`config.mk`:
```
export PLATFORM = ihp-sg13g2
export DESIGN_NAME = decode_queue_flat
export DESIGN_NICKNAME = d
export VERILOG_FILES = /design/src/rtl/decode_queue_if.sv /design/src/rtl/decode_queue.sv /design/src/flat_wrapper.sv
export SDC_FILE = /design/constraint.sdc
export NUM_CORES = 1
export LEC_CHECK = 0
export BUFFER_PORTS_ARGS = -buffer_cell sg13g2_buf_2
export CAP_MARGIN = 10
export CORE_UTILIZATION = 30
export DETAILED_ROUTE_END_ITERATION = 10
export PLACE_DENSITY = 0.58
export RECOVER_POWER = 25
export SETUP_SLACK_MARGIN = 0.1
export SYNTH_ARGS = -nofsm -noshare
export SYNTH_HDL_FRONTEND = slang
export SYNTH_SLANG_ARGS = --single-unit
```
`constraint.sdc`:
```
create_clock -name CLK -period 1.7 [get_ports CLK]
set_clock_uncertainty 0.1 [all_clocks]
set_input_delay 0.17 -clock CLK [delete_from_list [all_inputs] [get_ports CLK]]
set_output_delay 0.17 -clock CLK [all_outputs]
set_load 0.01 [all_outputs]
```
`src/rtl/decode_queue_if.sv`:
```
// decode_queue_if: fetch-side offer and decode-side head/field signals of the decode queue
interface decode_queue_if #(
  parameter int WORD_W = 32,
  parameter int CNT_W  = 3
);
  logic              push, pop, flush, br_taken;
  logic [WORD_W-1:0] instru, PC, nPC;
  logic              full, valid, br_taken_out, halt, halt_seen;
  logic [CNT_W-1:0]  count;
  logic [WORD_W-1:0] instr, jPC, nPC_out, shamt;
  logic [4:0]        rs, rt;
  logic [15:0]       imm16;
  logic [25:0]       jaddr;
  modport master (
    output push, instru, PC, nPC, br_taken, pop, flush,
    input  full, valid, count, instr, jPC, nPC_out, br_taken_out,
           rs, rt, shamt, imm16, jaddr, halt, halt_seen
  );
  modport slave (
    input  push, instru, PC, nPC, br_taken, pop, flush,
    output full, valid, count, instr, jPC, nPC_out, br_taken_out,
           rs, rt, shamt, imm16, jaddr, halt, halt_seen
  );
endinterface

```
`src/rtl/decode_queue.sv`:
```
// decode_queue: circular fetch-to-decode buffer with head field decode and halt lockout
module decode_queue #(
  parameter int DEPTH  = 4,
  parameter int WORD_W = 32,
  parameter int CNT_W  = $clog2(DEPTH + 1)
) (
  input logic          CLK,
  input logic          RST,
  decode_queue_if.slave q
);
  localparam int PW = (DEPTH > 1) ? $clog2(DEPTH) : 1;
  logic [WORD_W-1:0] ins_m [DEPTH];
  logic [WORD_W-1:0] pc_m  [DEPTH];
  logic [WORD_W-1:0] npc_m [DEPTH];
  logic              br_m  [DEPTH];
  logic [PW-1:0]     head, tail;
  logic [CNT_W-1:0]  cnt;
  logic              hs, full_i, valid_i, do_push, do_pop;
  logic [WORD_W-1:0] h_ins;
  always_comb begin
    full_i  = cnt == CNT_W'(DEPTH);
    valid_i = cnt != '0;
    do_pop  = q.pop & valid_i & ~q.flush;
    // a full queue still accepts when the head leaves in the same cycle
    do_push = q.push & ~q.flush & ~hs & (~full_i | do_pop);
  end
  always_ff @(posedge CLK) begin
    if (RST || q.flush) begin
      head <= '0;
      tail <= '0;
      cnt  <= '0;
      hs   <= 1'b0;
    end else begin
      if (do_push) tail <= tail + PW'(1);
      if (do_pop) head <= head + PW'(1);
      cnt <= cnt + CNT_W'(do_push) - CNT_W'(do_pop);
      if (do_push && q.instru[31:26] == 6'h3f) hs <= 1'b1;
    end
  end
  // entries are never cleared; every head output is gated by valid instead
  always_ff @(posedge CLK) begin
    if (!RST && do_push) begin
      ins_m[tail] <= q.instru;
      pc_m[tail]  <= q.PC;
      npc_m[tail] <= q.nPC;
      br_m[tail]  <= q.br_taken;
    end
  end
  always_comb begin
    h_ins          = valid_i ? ins_m[head] : '0;
    q.full         = full_i;
    q.valid        = valid_i;
    q.count        = cnt;
    q.halt_seen    = hs;
    q.instr        = h_ins;
    q.jPC          = valid_i ? pc_m[head] : '0;
    q.nPC_out      = valid_i ? npc_m[head] : '0;
    q.br_taken_out = valid_i ? br_m[head] : 1'b0;
    q.rs           = h_ins[25:21];
    q.rt           = h_ins[20:16];
    q.shamt        = WORD_W'(h_ins[10:6]);
    q.imm16        = h_ins[15:0];
    q.jaddr        = h_ins[25:0];
    q.halt         = valid_i & (h_ins[31:26] == 6'h3f);
  end
endmodule
```
`src/flat_wrapper.sv`:
```
// flat-port wrapper written by rule: the top's interface ports become plain ports
module decode_queue_flat 
#(
  parameter int DEPTH  = 4,
  parameter int WORD_W = 32,
  parameter int CNT_W  = $clog2(DEPTH + 1)
)
  (CLK, RST, q_push, q_instru, q_PC, q_nPC, q_br_taken, q_pop, q_flush, q_full, q_valid, q_count, q_instr, q_jPC, q_nPC_out, q_br_taken_out, q_rs, q_rt, q_shamt, q_imm16, q_jaddr, q_halt, q_halt_seen);
  decode_queue_if #(.WORD_W(WORD_W), .CNT_W(CNT_W)) q_i ();
  input logic CLK;
  input logic RST;
  input wire logic [$bits(q_i.push)-1:0] q_push;
  input wire logic [$bits(q_i.instru)-1:0] q_instru;
  input wire logic [$bits(q_i.PC)-1:0] q_PC;
  input wire logic [$bits(q_i.nPC)-1:0] q_nPC;
  input wire logic [$bits(q_i.br_taken)-1:0] q_br_taken;
  input wire logic [$bits(q_i.pop)-1:0] q_pop;
  input wire logic [$bits(q_i.flush)-1:0] q_flush;
  output wire logic [$bits(q_i.full)-1:0] q_full;
  output wire logic [$bits(q_i.valid)-1:0] q_valid;
  output wire logic [$bits(q_i.count)-1:0] q_count;
  output wire logic [$bits(q_i.instr)-1:0] q_instr;
  output wire logic [$bits(q_i.jPC)-1:0] q_jPC;
  output wire logic [$bits(q_i.nPC_out)-1:0] q_nPC_out;
  output wire logic [$bits(q_i.br_taken_out)-1:0] q_br_taken_out;
  output wire logic [$bits(q_i.rs)-1:0] q_rs;
  output wire logic [$bits(q_i.rt)-1:0] q_rt;
  output wire logic [$bits(q_i.shamt)-1:0] q_shamt;
  output wire logic [$bits(q_i.imm16)-1:0] q_imm16;
  output wire logic [$bits(q_i.jaddr)-1:0] q_jaddr;
  output wire logic [$bits(q_i.halt)-1:0] q_halt;
  output wire logic [$bits(q_i.halt_seen)-1:0] q_halt_seen;
  assign q_i.push = q_push;
  assign q_i.instru = q_instru;
  assign q_i.PC = q_PC;
  assign q_i.nPC = q_nPC;
  assign q_i.br_taken = q_br_taken;
  assign q_i.pop = q_pop;
  assign q_i.flush = q_flush;
  assign q_full = q_i.full;
  assign q_valid = q_i.valid;
  assign q_count = q_i.count;
  assign q_instr = q_i.instr;
  assign q_jPC = q_i.jPC;
  assign q_nPC_out = q_i.nPC_out;
  assign q_br_taken_out = q_i.br_taken_out;
  assign q_rs = q_i.rs;
  assign q_rt = q_i.rt;
  assign q_shamt = q_i.shamt;
  assign q_imm16 = q_i.imm16;
  assign q_jaddr = q_i.jaddr;
  assign q_halt = q_i.halt;
  assign q_halt_seen = q_i.halt_seen;
  decode_queue #(.DEPTH(DEPTH), .WORD_W(WORD_W), .CNT_W(CNT_W)) u_core (.CLK(CLK), .RST(RST), .q(q_i));
endmodule
```
Word-level counts from Yosys, hierarchy flattened

Memories as Yosys holds them, arrays and structs flattened. A register that Yosys moved wholly into a read port is not among the register bits.
Cells that the tools add are included.

Register bits after elaboration: 8
RAM bits: 388
Bits of input ports: 102
Output and inout port bits: 188
Logic and storage cells: 44
Memories: 4

Memories:

| memory       | words | width | rd ports | clocked after memory_dff | wr ports | line               | source |
|---|---|---|---|---|---|---|---|
| u_core.ins_m | 4     | 32    | 1        | 1                        | 1        | decode_queue.sv:12 | `logic [WORD_W-1:0] ins_m [DEPTH];` |
| u_core.npc_m | 4     | 32    | 1        | 1                        | 1        | decode_queue.sv:14 | `logic [WORD_W-1:0] npc_m [DEPTH];` |
| u_core.pc_m  | 4     | 32    | 1        | 1                        | 1        | decode_queue.sv:13 | `logic [WORD_W-1:0] pc_m [DEPTH];` |
| u_core.br_m  | 4     | 1     | 1        | 1                        | 1        | decode_queue.sv:15 | `logic br_m [DEPTH];` |

Add/sub/neg operators: 4
Equal/unequal tests: 3
Mux-type cells: 14
Bitwise logic cells: 10
Reductions and logical operators: 5

Operators by type and width:

| kind                  | number |
|---|---|
| $mux W32              | 3 |
| $mux W2               | 8 |
| $eq A6 B6 Y1 const B  | 2 |
| $and A1 B1 Y1         | 6 |
| $add A2 B1 Y2 const B | 2 |
| $add A3 B1 Y3         | 1 |
| $eq A3 B3 Y1 const B  | 1 |
| $mux W1               | 3 |
| $not A1 Y1            | 3 |
| $reduce_bool A3 Y1    | 1 |
| $sub A3 B1 Y3         | 1 |
| $logic_and A1 B1 Y1   | 2 |
| $logic_not A1 Y1      | 1 |
| $logic_or A1 B1 Y1    | 1 |
| $or A1 B1 Y1          | 1 |

Logic depth before layout (Yosys ltp)

Gate-level depths: netlist of run 1.

Depth after elaboration: 8
Gate-level depth with buffers: 9
Gate-level depth less buffers: 5

Least setup slack after synthesis of run 1

Ideal clock, no wire load.

Path kind: register -> output
From: reg (tool-made name)
To: out q_instr[10]
Arrival: 1.111 ns
Required time: 1.430 ns
Slack: 0.319 ns
Cell stages (with the launch flop): 7
Cell sequence: dfrbpq_1 -> buf_2 -> buf_4 -> buf_2 -> mux4_1 -> and2_1 -> buf_1

RTL lines:

| what      | line               | source |
|---|---|---|
| to (decl) | flat_wrapper.sv:22 | `output wire logic [$bits(q_i.instr)-1:0] q_instr;` |

Final worst setup path of run 1

From: reg u_core.hs (netlist: u_core.q.halt_seen)
To: mem u_core.npc_m[2][29]

Cells in the longest elaborated chain, start to end: 6

RTL lines:

| what                          | line               | source |
|---|---|---|
| from (decl)                   | decode_queue.sv:18 | `logic hs, full_i, valid_i, do_push, do_pop;` |
| from (signal assigned)        | decode_queue.sv:32 | `hs <= 1'b0;` |
| from (signal assigned)        | decode_queue.sv:37 | `if (do_push && q.instru[31:26] == 6'h3f) hs <= 1'b1;` |
| $not A1 Y1                    | decode_queue.sv:25 | `do_push = q.push & ~q.flush & ~hs & (~full_i \| do_pop);` |
| $and A1 B1 Y1 (2 in series)   | decode_queue.sv:25 |  |
| $logic_and A1 B1 Y1           | decode_queue.sv:42 | `if (!RST && do_push) begin` |
| $mux W1                       | decode_queue.sv:42 |  |
| $mux W1 (implied by the code) | decode_queue.sv:45 | `npc_m[tail] <= q.nPC;` |
| to (decl)                     | decode_queue.sv:14 |  |

Every way passes these cells.

==> results of run 1 <==
registers in the layout, indices dropped and copies added, names as in the netlist, named ones only:
register / flops
u_core.npc_m: 128
u_core.ins_m: 128
u_core.tail: 2
u_core.pc_m: 128
u_core.q.halt_seen: 1
u_core.head: 2
u_core.br_m: 4
u_core.q.count: 3
layer usage:
| layer | GRT usage, % | vias up | routed length, um |
|---|---|---|---|
| Metal1 | - | 5971 | - |
| Metal2 | 14.4 | 4976 | 35100 |
| Metal3 | 10.3 | 26 | 30000 |
| Metal4 | 0 | 0 | 93 |
| Metal5 | 0 | - | 0 |
cells in the final DEF, fill, tap and decap left out, types with 3 or more instances in the layout:
cell,n
a21oi_1,6
and2_1,88
and2_2,11
buf_1,55
buf_16,75
buf_2,302
buf_4,26
buf_8,24
dfrbpq_1,394
dfrbpq_2,4
dlygate4sd3_1,97
inv_1,8
mux2_1,389
mux4_1,97
nand2_1,3
nand2b_1,3
nand3_1,5
nand4_1,4
nor2_1,7
nor3_1,7
tiehi,398
tielo,27
area by class of cell:
type | count | area (sq um)
Fill cell | 6564 | 67700
Sequential cell | 398 | 19500
Clock inverter | 1 | 7.26
Clock buffer | 65 | 2950
Tie cell | 425 | 3080
Inverter | 9 | 50.8
Timing Repair Buffer | 514 | 6120
Multi-Input combinational cell | 636 | 12200
worst max-delay path, cell delays in order (launching register included):
cell and delay (ns):
dfrbpq_1 0.18, nand2b_1 0.16, buf_1 0.12, nor2_2 0.09, and4_1 0.26, buf_8 0.13, buf_1 0.18, mux2_1 0.20
cells by family (layout without fill, tap and decap cells):
kind of cell | Yosys count | in the layout
compound gates | 9 | 9
xor+xnor | 2 | 2
buf+inv | 176 | 589
flops | 398 | 398
mux | 486 | 486
other cells | 2 | 425
simple gates | 139 | 139
worst max-delay path by stage:
stage,start,to,depth (start not counted)
after global placement,q_push,u_core.npc_m[0][30],9
after floorplan,register,q_instr[10],6
after detailed placement,q_push,u_core.npc_m[3][14],7
after global routing,u_core.q.count[0],u_core.pc_m[3][22],7
final,u_core.q.halt_seen,u_core.npc_m[2][29],7
after CTS,register,q_nPC_out[13],6
timing repair:
action	4_1_cts	5_1_grt
gates resized for setup	50	56
setup buffers	2	11
hold buffers	96	1
setup endpoints to repair	218	369
pin swaps	3	8
endpoints found under the hold margin	383	2
per-stage QoR:
step                total power, W  cells  hold WS, ns
finish                      0.0248   2048       0.0609
global route                0.0255   2048      0.00876
global placement            0.0162   1872        0.208
floorplan                   0.0156   1635        0.193
detailed placement          0.0163   1872        0.200
CTS                         0.0249   2036      0.00515
report_power, final:
part	internal, W	switching (W)
Clock	0.00555	0.00288
Combinational	0.00129	0.000751
Sequential	0.0140	0.000330
Total	0.0208	0.00396
==> metrics, run 1 <==
setup ws final=about 0.15 ns; Cells after Synth=1212; vias in the first global route=about 13k; Clock Tree Root=buf_16; count leader, synth=dfrbpq_1; critical path class=register to register; DIE AREA=138000 sq um; XOR/XNOR Fraction of Synth Area=0.0858%; worst vdd ir=around 19 mV; final hold vios=0; core area=roughly 110000 sq um; # IOs=290; Compound-Gate Fraction of Synth Area=less than 1%; clk slew on worst S/H paths=0.03 ns; Die Ht=~370 um; Least-Margin Pin Slew=0.250 ns; initial antenna violation count=0; total number of vias=roughly 11k; dpl ws=0.0422 ns; Power Density=565 nW/um^2; area delta synth->final=29.7%; top cell type's share of synthesized area=57.6%; Num CTS Buffers=just under 60; Synth Flop Type=dfrbpq_1; Tmin final=1.55 ns; largest family of logic cells by synthesized area=multiplexers; leading area contributor after synthesis=dfrbpq_1; Synth Area per Inst=27.9 sq um; max_cap viols=0; post-DP HPWL=48800 um; # Taps=0; worst-case clock buffer depth=3; n_diodes=0; Routed WL=65300 um; drt initial violations=308; reg-to-reg endpoint=u_core.npc_m[2][29]; Final ANT Viol Nets=0; Critical Path Sink Type=register; Setup TNS Final=0 ns; mux cell area share after synthesis=31.8%; Lkg Pwr=4580 nW; die width=approximately 370 um; Via-to-Cell Ratio=5.36; Req. time, crit path=around 1.8 ns; Buffers on Ports=around 260; number of remaining DRC errors=0; Reg2Reg Setup Slack=0.15 ns; hold crit path type=input pin to register; post-synth cell types=31; simple-gate share of the synthesized area=3.85%; Final period util=91.2%; Critical Path Start Type=register; share of layout cells above drive strength 1=21.8%; total track usage=6.09%; reg-to-reg critical path startpoint=u_core.q.halt_seen; Pins Over Slew Limit=0; router iterations before antenna repair=4; sequential area share after synthesis=57.6%; f_max=645 MHz; drt wl/cell=31.9 um; routability cong.=0.501; synth top area cells=dfrbpq_1 (58%), mux2_1 (21%), mux4_1 (11%), and2_1 (2.7%), buf_1 (2.2%); TritonCTS clock tree=done; outcome=finished clean; Slew HR=between 90% and 100%; max-fanout violation count=0; Mapped Area=33800 sq um; worst hold start=q_pop; Skew-Pair Late Insertion Delay=0.29 ns; Placed Area=38600 sq um; Finished Core Util=39.3%; first-pass GRT wire length=just under 100000 um; setup violators final=0; Syn. warnings=1; pin count of the biggest net entering global routing=9; Worst Path Arrival=1.62 ns; WHS Path Cells=3; H-tree levels=3; fin area=between 40000 and 50000 sq um; number of nets in the layout=~2.1k; initial core utilization=30.3%; worst reg2reg path depth=7; Post-synth top cells=dfrbpq_1 (398), mux2_1 (389), buf_1 (101); crit path max fanout=7; Hold Path End=u_core.q.count[1]; RSZ-0062 raised after global routing=yes; FF+latch count, synth=about 400; CTS sink cnt=398; Core Rows=88; grt total ovfl=0
Note: power is estimated with default switching activity, not from simulation.
==> inputs of run 2 (changes only) <==
BUFFER_PORTS_ARGS = -buffer_cell sg13g2_buf_4   (was -buffer_cell sg13g2_buf_2)
HOLD_SLACK_MARGIN = 0.05   (was not set)
==> run 2 against run 1 <==
Against the previous run:
- cell count hardly changed
- clock power is 0.7% lower
- sequential share of layout area fell by 1.4 points
- worst hold slack improved by 0.15 ns
- total power grew 0.35%
- largest cell class unchanged
- largest power group unchanged
==> metrics, run 2 (synthesis gave the netlist of run 1 again) <==
crit path max fanout=8 (+1); critical path class=input pin to register; router iterations before antenna repair=4 (unchanged); max_cap viols=0 (unchanged); Lkg Pwr=4540 nW (-0.85%); RSZ-0062 raised after global routing=yes; worst vdd ir=8.57 mV (-54%); Setup crit start=q_pop; vias in the first global route=12.7k (+0.63%); crit path cell chain=dlygate4sd3_1 -> buf_4 -> nand3b_1 -> buf_1 -> and4_1 -> buf_8 -> buf_1 -> mux2_1; # Taps=0 (unchanged); die width=371 um (unchanged); number of remaining DRC errors=0 (unchanged); Routed WL=64300 um (-1.5%); H-tree levels=3 (unchanged); cell mode on critical path=buf_1; Metal2 WL=34500 um (-1.9%); n_diodes=0 (unchanged); post-DP HPWL=48500 um (-0.66%); initial antenna violation count=0 (unchanged); Reg2Reg Setup Slack=0.15 ns (about the same); routability cong.=0.501 (about the same); Final ANT Viol Nets=0 (unchanged); commonest non-fill, non-tap cells in the layout=tiehi (398), dfrbpq_1 (394), mux2_1 (389), buf_4 (274), dlygate4sd3_1 (100); outcome=finished clean; DIE AREA=138000 sq um (unchanged); Metal4 wire length=292 um (+210%); buffer and inverter count on the worst path=5 (+2); Power Density=549 nW/um^2 (-2.8%); drt wl/cell=31.3 um (-1.6%); hold crit path type=input pin to register; Clock Tree Root=buf_16; dpl ws=0.00264 ns (-0.0395 ns); reg-to-reg critical path startpoint=u_core.q.halt_seen; first-pass GRT wire length=96600 um (-0.61%); total track usage=6.06% (-0.035 points); Least-Margin Pin Slew=0.300 ns (+0.0503 ns); Die Ht=371 um (unchanged); Core Rows=88 (unchanged); grt total ovfl=0 (unchanged); area delta synth->final=33.9%; TritonCTS clock tree=done; largest stage delay on the critical path=0.36 ns (+0.10 ns); Pins Over Slew Limit=0 (unchanged); Skew-Pair Late Insertion Delay=0.29 ns (about the same); Num CTS Buffers=59 (unchanged); Critical Path Sink Type=register; Critical Path Start Type=input pin; total number of vias=10.9k (-0.67%); initial core utilization=30.3% (unchanged); Req. time, crit path=1.77 ns (about the same); clk slew on worst S/H paths=0.02 ns (about the same); reg-to-reg endpoint=u_core.npc_m[3][13]; CTS sink cnt=398 (unchanged); Critical Path Slowest Stage Cell=dlygate4sd3_1; max-fanout violation count=0 (unchanged); core area=112000 sq um (unchanged); Setup TNS Final=0 ns (unchanged); worst-case clock buffer depth=3 (unchanged); Via-to-Cell Ratio=5.32 (-0.76%); pin count of the biggest net entering global routing=9 (unchanged); number of nets in the layout=2147 (+0.093%); routed wire length on Metal3=29500 um (-1.8%); critical path's top delay family=buffers and inverters; drt initial violations=344 (+12%); Worst path depth=8 (+1); biggest regs=u_core.ins_m x128, u_core.npc_m x128, u_core.pc_m x128; f_max=621 MHz (-3.7%); Slew HR=88.0% (-2.0 points); setup violators final=0 (unchanged); worst reg2reg path depth=7 (unchanged); Buffers on Ports=262 (unchanged); Final period util=94.8% (+3.5 points); Worst Path Arrival=1.68 ns (+0.06 ns); most common library cell in the layout ignoring fill and taps=tiehi; Tmin final=1.61 ns (+0.0599 ns); setup ws final=0.0889 ns (-0.0599 ns); share of layout cells above drive strength 1=21.5% (-0.36 points); worst hold start=q_push; final hold vios=0 (unchanged); # IOs=290 (unchanged); Worst Setup EP=u_core.npc_m[2][21]
run 2: cell types whose count changed in the layout (fill, tap and decap cells not counted), sizes merged:
cell / before / now
dlygate4sd3: 97 / 100
dlygate4sd2: 0 / 2
buf: 482 / 478
dlygate4sd1: 0 / 1
run 2: area by class of cell:
class,count,area (sq um)
fillers,6427,66300
flip-flops and latches,398,19500
multi-input cells,636,12200
repair buffers,516,7540
tie cells,425,3080
clock buffers,65,2950
inverters,9,50.8
clock inverters,1,7.26
run 2: tightest hold or removal path, stage by stage:
cell      delay [ns]
buf_4           0.06
nand2b_1        0.07
nand4_1         0.13
a21oi_1         0.09
nor4_1          0.05
run 2: stage by stage:
step                std cells  hold WS [ns]  total power, W  area [sq um]  util [%]
finish                   2050         0.212          0.0249         45300      40.6
global route             2050         0.182          0.0256         45300      40.6
CTS                      2041         0.131          0.0250         45000      40.4
detailed placement       1868         0.198          0.0164         40100      36.0
global placement         1868         0.206          0.0164         40100      36.0
floorplan                1635         0.193          0.0156         36900         -
run 2: worst min-delay path by stage:
stage,to,cells after the start
floorplan,register,2
global placement,u_core.head[1],2
detailed placement,u_core.q.halt_seen,2
CTS,u_core.q.count[1],5
global route,u_core.q.count[2],5
finish,u_core.q.count[2],5
run 2: what timing repair did:
action	in CTS	in global routing
hold buffers	100	0
gates resized for setup	44	55
pin swaps	3	5
endpoints found under the hold margin	393	0
setup endpoints to repair	283	268
setup buffers	7	9
run 2: where the power goes:
part           internal [W]  total [W]  switching (W)
combinational       0.00143    0.00219       0.000761
sequential           0.0140     0.0143       0.000328
clock               0.00555    0.00838        0.00282
total                0.0210     0.0249        0.00391
run 2: routing by layer:
metal | share of wire (%) | vias to the layer above | global-route usage (%)
Metal2 | 54 | 4874 | 14.2
Metal1 | - | 5981 | -
Metal5 | 0 | - | 0
Metal4 | 0.45 | 0 | 0
Metal3 | 46 | 45 | 10.3
